==> config.mk <==
export PLATFORM = asap7
export DESIGN_NAME = instr_cache
export DESIGN_NICKNAME = d
export VERILOG_FILES = /design/src/rtl/instr_cache_pkg.sv /design/src/rtl/instr_cache_sat_counter.sv /design/src/rtl/instr_cache.sv
export SDC_FILE = /design/constraint.sdc
export NUM_CORES = 1
export LEC_CHECK = 0
export BUFFER_PORTS_ARGS = -buffer_cell BUFx2_ASAP7_75t_R
export CAP_MARGIN = 10
export CORE_MARGIN = 1.5
export CORE_UTILIZATION = 35
export CORNER = WC
export DETAILED_ROUTE_END_ITERATION = 16
export GPL_TIMING_DRIVEN = 0
export HOLD_SLACK_MARGIN = 2.0
export SLEW_MARGIN = 10
export SYNTH_ARGS = -nofsm -noshare
export SYNTH_HDL_FRONTEND = slang
export SYNTH_SLANG_ARGS = --single-unit
==> constraint.sdc <==
# times in ps, capacitances in fF
create_clock -name CLK -period 920 [get_ports CLK]
set_input_delay 184 -clock CLK [delete_from_list [all_inputs] [get_ports CLK]]
set_output_delay 184 -clock CLK [all_outputs]
set_load 1 [all_outputs]
==> src/rtl/instr_cache_pkg.sv <==
// instr_cache_pkg: refill FSM encoding and address-field width helpers
// shared by the instruction cache files.
package instr_cache_pkg;

    typedef enum logic [1:0] {ST_IDLE, ST_MEM_READ, ST_UPDATE} state_e;

    localparam int BYTE_OFF_W = 2;

    function automatic int word_off_w(input int words_per_block);
        return $clog2(words_per_block);
    endfunction

    function automatic int index_w(input int num_lines);
        return $clog2(num_lines);
    endfunction

    function automatic int tag_w(input int addr_w, input int words_per_block, input int num_lines);
        return addr_w - BYTE_OFF_W - $clog2(words_per_block) - $clog2(num_lines);
    endfunction

    function automatic int block_addr_w(input int addr_w, input int word_w, input int words_per_block);
        return addr_w - $clog2(word_w / 8 * words_per_block);
    endfunction

endpackage

==> src/rtl/instr_cache_sat_counter.sv <==
// sat_counter: up-counter that sticks at its all-ones maximum instead of wrapping.
module sat_counter #(
    parameter int W = 16
) (
    input  logic         clk,
    input  logic         rst_n,
    input  logic         inc_i,
    output logic [W-1:0] cnt_o
);
    logic [W-1:0] cnt_q;

    always_ff @(posedge clk or negedge rst_n) begin
        if (!rst_n) cnt_q <= '0;
        else if (inc_i && !(&cnt_q)) cnt_q <= cnt_q + 1'b1;
    end

    assign cnt_o = cnt_q;
endmodule

==> src/rtl/instr_cache.sv <==
// instr_cache: direct-mapped instruction cache with whole-block refill,
// flush support and saturating hit/miss counters.
module instr_cache
    import instr_cache_pkg::*;
#(
    parameter int ADDR_W          = 10,
    parameter int WORD_W          = 32,
    parameter int WORDS_PER_BLOCK = 4,
    parameter int NUM_LINES       = 8,
    parameter int CNT_W           = 16
) (
    input  logic                                                 CLK,
    input  logic                                                 RESET,
    input  logic                                                 READ,
    input  logic [ADDR_W-1:0]                                    ADDRESS,
    input  logic                                                 FLUSH,
    output logic [WORD_W-1:0]                                    INSTRUCTION,
    output logic                                                 BUSYWAIT,
    output logic                                                 MEM_READ,
    output logic [block_addr_w(ADDR_W, WORD_W, WORDS_PER_BLOCK)-1:0] MEM_ADDRESS,
    input  logic [WORD_W*WORDS_PER_BLOCK-1:0]                    MEM_READDATA,
    input  logic                                                 MEM_BUSYWAIT,
    output logic [CNT_W-1:0]                                     HIT_COUNT,
    output logic [CNT_W-1:0]                                     MISS_COUNT
);
    localparam int OFF_W  = word_off_w(WORDS_PER_BLOCK);
    localparam int IDX_W  = index_w(NUM_LINES);
    localparam int TAG_W  = tag_w(ADDR_W, WORDS_PER_BLOCK, NUM_LINES);
    localparam int BLK_W  = block_addr_w(ADDR_W, WORD_W, WORDS_PER_BLOCK);
    localparam int LINE_W = WORD_W * WORDS_PER_BLOCK;

    state_e               state_q, state_d;
    logic [BLK_W-1:0]     blk_q, blk_d;
    logic [NUM_LINES-1:0] valid_q, valid_d;
    logic                 flush_pend_q, flush_pend_d;
    logic [TAG_W-1:0]     tag_q  [NUM_LINES];
    logic [LINE_W-1:0]    data_q [NUM_LINES];

    logic [OFF_W-1:0] woff;
    logic [IDX_W-1:0] idx;
    logic [TAG_W-1:0] tag;
    logic             idle, hit, hit_inc, miss_inc, unused_bits;

    assign woff        = ADDRESS[BYTE_OFF_W +: OFF_W];
    assign idx         = ADDRESS[BYTE_OFF_W+OFF_W +: IDX_W];
    assign tag         = ADDRESS[ADDR_W-1 -: TAG_W];
    assign unused_bits = ^ADDRESS[BYTE_OFF_W-1:0];
    assign idle        = state_q == ST_IDLE;
    assign hit         = valid_q[idx] && tag_q[idx] == tag;
    assign hit_inc     = idle && READ && hit;
    assign miss_inc    = idle && READ && !hit;
    assign INSTRUCTION = data_q[idx][woff*WORD_W +: WORD_W];
    assign BUSYWAIT    = !idle || miss_inc;
    assign MEM_READ    = state_q == ST_MEM_READ;
    assign MEM_ADDRESS = blk_q;

    always_comb begin
        state_d      = state_q;
        blk_d        = blk_q;
        valid_d      = valid_q;
        flush_pend_d = flush_pend_q || (!idle && FLUSH);
        case (state_q)
            ST_IDLE: if (miss_inc) begin
                state_d = ST_MEM_READ;
                blk_d   = ADDRESS[ADDR_W-1 -: BLK_W];
            end
            ST_MEM_READ: if (!MEM_BUSYWAIT) state_d = ST_UPDATE;
            ST_UPDATE: begin
                state_d                  = ST_IDLE;
                valid_d[blk_q[IDX_W-1:0]] = 1'b1;
                flush_pend_d             = 1'b0;
                // a flush seen during the refill also kills the line just filled
                if (flush_pend_q || FLUSH) valid_d = '0;
            end
            default: state_d = ST_IDLE;
        endcase
        if (idle && FLUSH) valid_d = '0;
    end

    always_ff @(posedge CLK or negedge RESET) begin
        if (!RESET) begin
            state_q      <= ST_IDLE;
            blk_q        <= '0;
            valid_q      <= '0;
            flush_pend_q <= 1'b0;
        end else begin
            state_q      <= state_d;
            blk_q        <= blk_d;
            valid_q      <= valid_d;
            flush_pend_q <= flush_pend_d;
        end
    end

    always_ff @(posedge CLK) begin
        if (state_q == ST_UPDATE) begin
            tag_q[blk_q[IDX_W-1:0]]  <= blk_q[BLK_W-1 -: TAG_W];
            data_q[blk_q[IDX_W-1:0]] <= MEM_READDATA;
        end
    end

    sat_counter #(.W(CNT_W)) u_hit_cnt (
        .clk(CLK), .rst_n(RESET), .inc_i(hit_inc), .cnt_o(HIT_COUNT)
    );

    sat_counter #(.W(CNT_W)) u_miss_cnt (
        .clk(CLK), .rst_n(RESET), .inc_i(miss_inc), .cnt_o(MISS_COUNT)
    );
endmodule
Word level (Yosys, flattened, before mapping)
Memory sizes are Yosys's and may differ from the RTL's.
Index checks and enable logic that the tools add are counted.
- add/subtract/negate cells: 2
- order comparisons: 3
- eq/ne operators: 5
- shifts and indexed selects: 1
- mux-type cells: 13
- bitwise logic cells: 1
- reduce and logical (&&, ||, !) cells: 22
- operators with widths (operator ; count):
    $shiftx 128x8->32 ; 1
    $add 16x1->16 const B ; 2
    $reduce_and 16->1 ; 2
    $mux 8 ; 3
    $logic_and 1x1->1 ; 9
    $lt 3x4->1 const B ; 2
    $or 8x8->8 ; 1
    $mux 1 ; 5
    $logic_not 1->1 ; 4
    $mux 2 ; 2
    $pmux 2 s2 ; 1
    $reduce_and 2->1 ; 2
    $bmux 1 s3 ; 1
    $demux 1 s3 ; 1
    $eq 3x3->1 ; 1
    $ge 3x1->1 const B ; 1
    $logic_or 1x1->1 ; 3
    $eq 2x1->1 const B ; 1
    $eq 2x2->1 const B ; 1
    $logic_not 2->1 ; 1
    $ne 2x1->1 const B ; 1
    $ne 2x2->1 const B ; 1
    $reduce_bool 2->1 ; 1
- register bits after elaboration: 49
- RAM bits: 1048
- input bits: 143
- output and inout bits: 72
- word-level logic and storage cells: 55
- memories: 2
- memory list (name ; words ; bits a word ; read ports ; clocked after Yosys merged registers in ; write ports ; line ; RTL):
    data_q ; 8 ; 128 ; 1 ; 0 ; 1 ; instr_cache.sv:37 ; logic [LINE_W-1:0] data_q [NUM_LINES];
    tag_q ; 8 ; 3 ; 1 ; 0 ; 1 ; instr_cache.sv:36 ; logic [TAG_W-1:0] tag_q [NUM_LINES];

Logic depth before layout (Yosys ltp)
Gate-level depths: netlist (run 1).
- word-level depth: 8
- depth in mapped cells: 12
- mapped depth without buffers: 8

Cells and area by module
From an unflattened synthesis (run 1), not the netlist that was laid out.
- cells, all modules: 5972
- area, all modules: 739.585 um^2
- modules (own cells, without submodules) (module ; times used ; cells each ; area an instance (um^2) ; seq. area each (um^2)):
    instr_cache ; 1 ; 5806 ; 714.566 ; 312.041
    sat_counter ; 2 ; 83 ; 12.510 ; 6.065

Least setup slack after synthesis (run 1)
No wires, ideal clock.
- path kind: input -> output
- start point: in ADDRESS[5]
- end point: out INSTRUCTION[31]
- data arrival time: 604.4 ps
- data required time: 736.0 ps
- path slack: 131.6 ps
- stages on the path: 11
- buffers on the path: 5
- cells stage by stage: BUFx12f > BUFx12f > BUFx3 > BUFx2 > BUFx2 > OA211x2 > OR3x1 > OA211x2 > INVx1 > OAI21x1 > OA21x2
- word-level cells in the longest chain between the ends: 2
- ends and longest elaborated chain (element ; line ; RTL):
    from (decl) ; instr_cache.sv:15 ; input logic [ADDR_W-1:0] ADDRESS,
    $mem_v2 8x128 ; - ;
    $shiftx 128x8->32 ; instr_cache.sv:52 ; assign INSTRUCTION = data_q[idx][woff*WORD_W +: WORD_W];
    to (decl) ; instr_cache.sv:17 ; output logic [WORD_W-1:0] INSTRUCTION,
No other way between the ends.

Final worst setup path (run 1)
- start point: in ADDRESS[6]
- end point: out INSTRUCTION[17]
Same word-level chain as after synthesis.

==> run metrics, run 1 <==
share of layout cells above drive strength 1 24.8%; cts bufs inserted 67; most used cell, CP BUFx2; clock skew 14.0 ps; M4 Wirelength 3.62 mm; critical path type in -> out; setup_tns 0 ps; r2r worst-path depth 7; Primary FF master, synth DFFHQNx1; commonest cells after routing, fill and taps aside AO21x1 (1301), DFFHQNx1 (1048), NOR2x1 (772); CP Max Fanout 10; Pwr Total 4.55 mW; ANT cells 0; hold_ws 47.5 ps; Netlist cell types 31; first-pass GRT wire length 35.2 mm; post-route worst setup slack 3.24 ps; Pins Over Slew Limit 0; outcome complete, no violations; PortBufs 210; critical path arrival 733 ps; DR DRC count 0; Die Area 2390 µm²; Chip Height 48.9 µm; Worst path max stage delay 81 ps; clock latency on the worst-skew pair 134 ps; synthesized flop and latch total 1097; register area share after synthesis 44.0%; f_max 1090 MHz; post-CTS setup buffers 0; Final Cycle Share 99.6%; Post-DRT Antenna Nets 0; syn avg cell area 0.124 µm²; IR Drop Worst-Case VDD 2.05 mV; wire length per cell 3.90 µm; pre-CTS setup slack -94.0 ps; crit start category primary input; number of global-route vias before repair 48500; TritonCTS clock tree done; Clock Path Buffers 3; max layer used M7; Root Buffer BUFx16f; final WL 26.4 mm; RSZ-0062 raised after global routing no; Setup violations, final 0; routed length on M3 12.2 mm; Die Wd 48.9 µm; cell count along the critical path 10; crit path capture type output port; CORE AREA 2090 µm²; total gr overflow 0; number of buffer and inverter stages on the critical path 6; async set or reset register ratio after synthesis 4.47%; leakage 9940 nW; CTS H-tree lvls 3; Worst Tran Pin Value 281 ps; GP Congestion 0.638; Rel. slew slack 12.2%; Via density 8.67; commonest non-fill, non-tap cell in the layout AO21x1; type of the most critical hold path in -> async; Hold Fails Final Rpt 0; synthesis-to-finish area growth 9.58%; Syn Inst Count 5950; crit path max-delay cell type BUFx2; drt pass-1 iters 6; Ys Warns 1; Reg clk slew, reported paths 21 ps; CP top delay family buffers and inverters; CTS sink cnt 1097; pwr dens 5630 nW/µm²; initial DRC count 1513; Starting Density 35.2%; nets@finish 6421; overall routing resource usage 12.7%; CP cell instances BUFx2 -> BUFx6f -> BUFx3 -> BUFx2 -> BUFx2 -> OR3x1 -> OA211x2 -> AO21x1 -> OA21x2 -> BUFx2; via count 58600; Final min period 917 ps; R2R Setup Slk 250 ps; Rows 169; mapped cell area 737 µm²; max cap viols 0; DPL Wire Length 19.0 mm; I/O Pins 215; Critical Path RT 736 ps; M2 wire length 9.30 mm; largest net degree at the start of global routing 27
-- worst paths after layout --
path,startpoint,to
setup / recovery,ADDRESS[6],INSTRUCTION[17]
hold / removal,RESET,u_hit_cnt.cnt_o[12]
setup reg to reg,state_q[1],data_q[4][119]
hold reg to reg,u_hit_cnt.cnt_o[15],u_hit_cnt.cnt_o[15]
max in group asynchronous,RESET,MEM_ADDRESS[1]
min in group CLK,FLUSH,flush_pend_q
-- layer usage --
metal	vias up	GRT usage (%)
M3	4815	25.0
M1	20400	-
M5	42	3.77
M4	577	5.24
M7	-	0.0992
M6	20	0
M2	32700	28.1
-- state kept, by name, summed over array words and instances (netlist names) --
register and flops:
MEM_ADDRESS 6, data_q 1024, flush_pend_q 1, state_q 2
tag_q 24, u_hit_cnt.cnt_o 16, u_miss_cnt.cnt_o 16, valid_q 8
-- per-stage QoR --
stage | utilization [%] | instances | area, µm²
floorplan | - | 5998 | 740
global placement | 36.7 | 6631 | 767
detailed placement | 36.7 | 6633 | 768
CTS | 38.6 | 6755 | 807
global route | 38.6 | 6754 | 808
finish | 38.6 | 6754 | 808
-- where the power goes --
part | switching [mW] | internal, mW
clock network | 0.431 | 0.663
registers | 0.257 | 1.86
logic | 0.630 | 0.703
-- logic make-up (layout without fill, tap and decap cells) --
group | count (synthesis) | in the layout | synth area share, %
flops | 1097 | 1097 | 44.0
other cells | 1 | 49 | 0.00593
buf+inv | 1050 | 1383 | 8.32
xor+xnor | 24 | 24 | 0.540
simple gates | 1855 | 1855 | 22.1
compound gates | 1923 | 1923 | 25.1
-- synthesized netlist by cell type, drive strengths merged, types with 6 or more instances --
cell type / number / area [µm²]
DFFHQN: 1048 / 306
OR4: 16 / 1.63
DFFASRHQN: 49 / 18.6
BUF: 485 / 36.5
AOI21: 13 / 1.52
OAI21: 12 / 1.40
AND2: 138 / 12.1
NAND2: 450 / 39.4
XNOR2: 24 / 3.98
NOR2: 772 / 67.5
INV: 565 / 24.8
OA211: 486 / 56.7
AND3: 282 / 24.7
OR3: 186 / 16.3
AO21: 1307 / 114
OA21: 97 / 9.90
OR5: 6 / 0.700
-- final cells by class --
type	instances	area [µm²]
plain buffers	484	39.4
flip-flops and latches	1097	324
clock inverters	23	3.22
multi-input cells	3802	352
repair buffers	212	15.9
well taps	423	12.3
tie cells	49	2.14
inverters	565	24.8
clock buffers	99	34.2
fillers	10100	1280
-- repair_timing --
item                                    in CTS  in global routing
gates cloned                                 0                  0
gates resized for setup                     98                 31
pin swaps                                    0                  0
hold buffers                                 0                  0
endpoints found under the setup margin      32                 32
endpoints found under the hold margin        0                  0
Power figures use the tool's default switching activity.
==> inputs of run 2 (changes only) <==
CORE_UTILIZATION = 45   (was 35)
==> run metrics, run 2 (synthesized netlist as in run 1, its figures left out) <==
outcome complete, no violations; I/O Pins 215 (unchanged); Clock Path Buffers 3 (unchanged); IR Drop Worst-Case VDD 2.09 mV (+2.1%); ANT cells 0 (unchanged); Starting Density 45.3% (+10 points); Chip Height 43.5 µm (-11%); Pwr Total 4.34 mW (-4.6%); post-route worst setup slack 11.0 ps (+7.79 ps); Die Wd 43.5 µm (-11%); post-CTS setup buffers 0 (unchanged); largest net degree at the start of global routing 24 (-11%); initial DRC count 1429 (-5.6%); f_max 1100 MHz (+0.86%); first-pass GRT wire length 34.7 mm (-1.6%); leakage 9730 nW (-2.1%); Hold Fails Final Rpt 0 (unchanged); RSZ-0062 raised after global routing no; cts bufs inserted 67 (unchanged); overall routing resource usage 15.7% (+3.1 points); synthesis-to-finish area growth 8.13%; nets@finish 6421 (unchanged); Pins Over Slew Limit 0 (unchanged); drt pass-1 iters 5 (-1); TritonCTS clock tree done; clock skew 15.5 ps (+1.56 ps); Final min period 909 ps (-7.79 ps); type of the most critical hold path in -> async; CTS H-tree lvls 3 (unchanged); Via density 8.68 (about the same); total gr overflow 0 (unchanged); Post-DRT Antenna Nets 0 (unchanged); PortBufs 210 (unchanged); Reg clk slew, reported paths 24 ps (+3 ps); Root Buffer BUFx8; DPL Wire Length 18.6 mm (-2.2%); pwr dens 5450 nW/µm² (-3.3%); Rows 149 (-12%); number of global-route vias before repair 47800 (-1.4%); GP Congestion 0.647 (+1.4%); CORE AREA 1630 µm² (-22%); final WL 26.0 mm (-1.4%); Worst Tran Pin Value 269 ps (-12.4 ps); crit path capture type output port; pre-CTS setup slack -64.4 ps (+29.6 ps); Die Area 1890 µm² (-21%); CTS sink cnt 1097 (unchanged); fillers 8848 (-12%); crit start category primary input; Final Cycle Share 98.8% (-0.85 points); max cap viols 0 (unchanged); setup_tns 0 ps (unchanged); commonest non-fill, non-tap cell in the layout AO21x1; share of layout cells above drive strength 1 24.7% (-0.067 points); DR DRC count 0 (unchanged); max reg flops 1024 (unchanged); Setup violations, final 0 (unchanged); wire length per cell 3.88 µm (-0.58%); Critical R2R Launch state_q[1]; via count 58200 (-0.71%); crit path from ADDRESS[4]; critical path arrival 725 ps (-8 ps); Critical Path RT 736 ps (about the same); commonest cells after routing, fill and taps aside AO21x1 (1306), DFFHQNx1 (1048), NOR2x1 (772); critical path type in -> out; clock latency on the worst-skew pair 154 ps (+21 ps); Rel. slew slack 16.1% (+3.9 points); CP Max Fanout 10 (unchanged)
run 2: final cells by class:
cell class | count | area [µm²] | share of cell area, %
Buffer | 484 | 39.0 | 4.89
Clock buffer | 110 | 27.5 | 3.44
Clock inverter | 9 | 1.06 | 0.133
Inverter | 565 | 24.8 | 3.12
Multi-Input combinational cell | 3802 | 352 | 44.1
Sequential cell | 1097 | 324 | 40.7
Tap cell | 373 | 10.9 | 1.36
Tie cell | 49 | 2.14 | 0.269
Timing Repair Buffer | 212 | 15.9 | 1.99
run 2: worst paths after layout:
| kind | slack, ps | to | cells after the start |
|---|---|---|---|
| worst max-delay path | 11 | INSTRUCTION[13] | 9 |
| worst min-delay path | 24 | u_hit_cnt.cnt_o[2] | 1 |
| worst max register to register | 232 | data_q[6][120] | 9 |
| worst min register to register | 88 | u_hit_cnt.cnt_o[15] | 1 |
| max in group asynchronous | 781 | valid_q[2] | 3 |
| min in group CLK | 62 | state_q[1] | 3 |
run 2: where the power goes:
| part | internal [mW] | leakage, nW | switching [mW] |
|---|---|---|---|
| registers | 1.86 | 3040 | 0.255 |
| logic | 0.702 | 6100 | 0.623 |
| clock network | 0.487 | 596 | 0.409 |
| total | 3.05 | 9730 | 1.29 |
run 2: per-layer routing:
layer	vias up	GRT usage [%]	wire length, µm
M1	20400	-	-
M2	32500	34.5	9120
M3	4656	31.8	12300
M4	592	6.19	3430
M5	21	4.49	1160
M6	2	0	15
M7	-	0	0
run 2: per-stage QoR:
step,util [%],area [µm²],hold slack (ps),cells
2_1_floorplan,-,740,82.4,5998
6_report,49.0,797,23.8,6701
5_1_grt,49.0,797,11.5,6701
4_1_cts,49.0,797,13.3,6702
3_3_place_gp,47.1,766,85.2,6581
3_5_place_dp,47.1,766,88.4,6583
run 2: repair_timing:
action | 4_1_cts | 5_1_grt
gates resized for setup | 84 | 29
setup endpoints to repair | 31 | 32
hold buffers | 0 | 0
run 2: worst max-delay path, cell delays in order:
cell	delay (ps)
BUFx6f	26
BUFx2	67
BUFx2	89
BUFx2	76
AO21x1	50
OA211x2	59
OR3x1	79
OA21x2	45
BUFx2	32
==> inputs of run 3 (changes only) <==
CORE_ASPECT_RATIO = 1.5   (was not set)
CTS_CLUSTER_SIZE = 14   (was not set)
==> run metrics, run 3 (synthesized netlist as in run 1, its figures left out) <==
number of global-route vias before repair 49100 (+2.7%); synthesis-to-finish area growth 10.2%; sw frac 28.0% (-1.6 points); Clk network pwr share 25.8% (+5.1 points); cts bufs inserted 88 (+31%); Clock Path Buffers 3 (unchanged); fin util 49.9% (+0.86 points); critical path arrival 731 ps (+6 ps); initial DRC count 1443 (+0.98%); Root Buffer BUFx16f; type of the most critical hold path in -> async; Starting Density 45.2% (-0.086 points); share of layout cells above drive strength 1 24.5% (-0.25 points); crit start category primary input; Rel. slew slack 17.1% (+1.0 points); Die Area 1900 µm² (+0.27%); clock skew 14.6 ps (-0.877 ps); Worst Tran Pin Value 265 ps (-3.35 ps); Comb pwr share 28.6% (-2.0 points); post-CTS setup buffers 0 (unchanged); CTS H-tree lvls 3 (unchanged); final WL 26.1 mm (+0.36%); ANT cells 0 (unchanged); Seq pwr share 45.6% (-3.1 points); Critical Path RT 736 ps (about the same); first-pass GRT wire length 35.0 mm (+0.87%); DR DRC count 0 (unchanged); hold buffers post-CTS 0 (unchanged); critical path type in -> out; Critical R2R Launch state_q[1]; via count 58100 (-0.064%); total gr overflow 0 (unchanged); Die Wd 36.1 µm (-17%); f_max 1090 MHz (-0.63%); Via density 8.59 (-1.1%); CTS sink cnt 1097 (unchanged); switching pwr 1.31 mW (+1.3%); Setup violations, final 0 (unchanged); Final Cycle Share 99.4% (+0.63 points); wire length per cell 3.86 µm (-0.66%); commonest non-fill, non-tap cell in the layout AO21x1; Chip Height 52.6 µm (+21%); IR Drop Worst-Case VDD 2.76 mV (+32%); max reg flops 1024 (unchanged); leakage 10100 nW (+3.4%); Pins Over Slew Limit 0 (unchanged); Hold Fails Final Rpt 0 (unchanged); routed length on M3 13.4 mm (+9.2%); r2r worst-path depth 9 (unchanged); CORE AREA 1630 µm² (+0.19%); nets@finish 6443 (+0.34%); pwr dens 5730 nW/µm² (+5.2%); CP Max Fanout 10 (unchanged); I/O Pins 215 (unchanged); GP Congestion 0.649 (+0.39%); crit path from ADDRESS[6]; RSZ-0062 raised after global routing no; drt pass-1 iters 6 (+1); max cap viols 0 (unchanged); crit path capture type output port; overall routing resource usage 15.9% (+0.11 points); Rows 183 (+23%); M4 Wirelength 2.71 mm (-21%); clock latency on the worst-skew pair 135 ps (-19 ps); Post-DRT Antenna Nets 0 (unchanged); M2 wire length 8.65 mm (-5.2%); TritonCTS clock tree done; Final min period 915 ps (+5.78 ps); post-route worst setup slack 5.25 ps (-5.78 ps); PortBufs 210 (unchanged); pre-CTS setup slack -87.8 ps (-23.4 ps); outcome complete, no violations; Reg clk slew, reported paths 18 ps (-6 ps); largest net degree at the start of global routing 26 (+8.3%); P_int 3.34 mW (+9.7%); commonest cells after routing, fill and taps aside AO21x1 (1307), DFFHQNx1 (1048), NOR2x1 (772); DPL Wire Length 19.2 mm (+3.3%)
[run 3: changes by cell type in the layout (fill, tap and decap cells not counted), sizes merged]
cell,delta
BUF,-10
INV,-6
[run 3: critical path: stages]
cell and delay (ps):
BUFx2 29, BUFx6f 35, BUFx3 51, BUFx2 76, BUFx2 74, OR3x1 55, OA211x2 55, AO21x1 58
OA21x2 55, BUFx2 34
[run 3: area by class of cell]
class,instances,area [µm²]
fill,8881,817
multi-input combinational,3802,352
sequential,1097,324
clock buffer,99,40.1
buffer,484,39.8
inverter,565,24.8
timing repair buffer,213,15.9
tap,458,13.4
tie,49,2.14
clock inverter,3,0.642
[run 3: metrics by stage]
step	hold WS [ps]	power (mW)	area (µm²)	instances	TNS (ps)
2_1_floorplan	82.4	3.21	740	5998	0
3_3_place_gp	86.5	3.45	768	6666	-1382
3_5_place_dp	87.4	3.46	769	6669	-1371
4_1_cts	41.8	4.64	811	6771	-53.3
5_1_grt	53.4	4.76	813	6770	0
6_report	61.1	4.66	813	6770	0
[run 3: worst paths after layout]
kind / endpoint / slack (ps)
min in group CLK: state_q[1] / 81
max in group asynchronous: MEM_ADDRESS[2] / 749
hold reg to reg: u_hit_cnt.cnt_o[15] / 87
hold / removal: u_miss_cnt.cnt_o[1] / 61
setup reg to reg: data_q[6][101] / 217
setup / recovery: INSTRUCTION[16] / 5
[run 3: per-layer routing]
| metal | part of all wire, % | vias up | track usage, % |
|---|---|---|---|
| M3 | 51 | 4438 | 35.1 |
| M6 | 0.046 | 4 | 0 |
| M1 | - | 20400 | - |
| M4 | 10 | 613 | 3.88 |
| M7 | 0.10 | - | 0.119 |
| M5 | 4.9 | 14 | 5.30 |
| M2 | 33 | 32700 | 32.5 |
[run 3: power groups by stage]
| stage | Clock [mW] | Sequential, mW | Combinational [mW] |
|---|---|---|---|
| after floorplan | 0 | 2.13 | 1.08 |
| after global routing | 1.23 | 2.14 | 1.38 |
| after detailed placement | 0 | 2.16 | 1.30 |
| after CTS | 1.20 | 2.12 | 1.32 |
| after global placement | 0 | 2.15 | 1.30 |
| final | 1.20 | 2.12 | 1.33 |
[run 3: what timing repair did]
item | in CTS | in global routing
setup endpoints to repair | 32 | 30
pin swaps | 0 | 0
gates resized for setup | 72 | 67
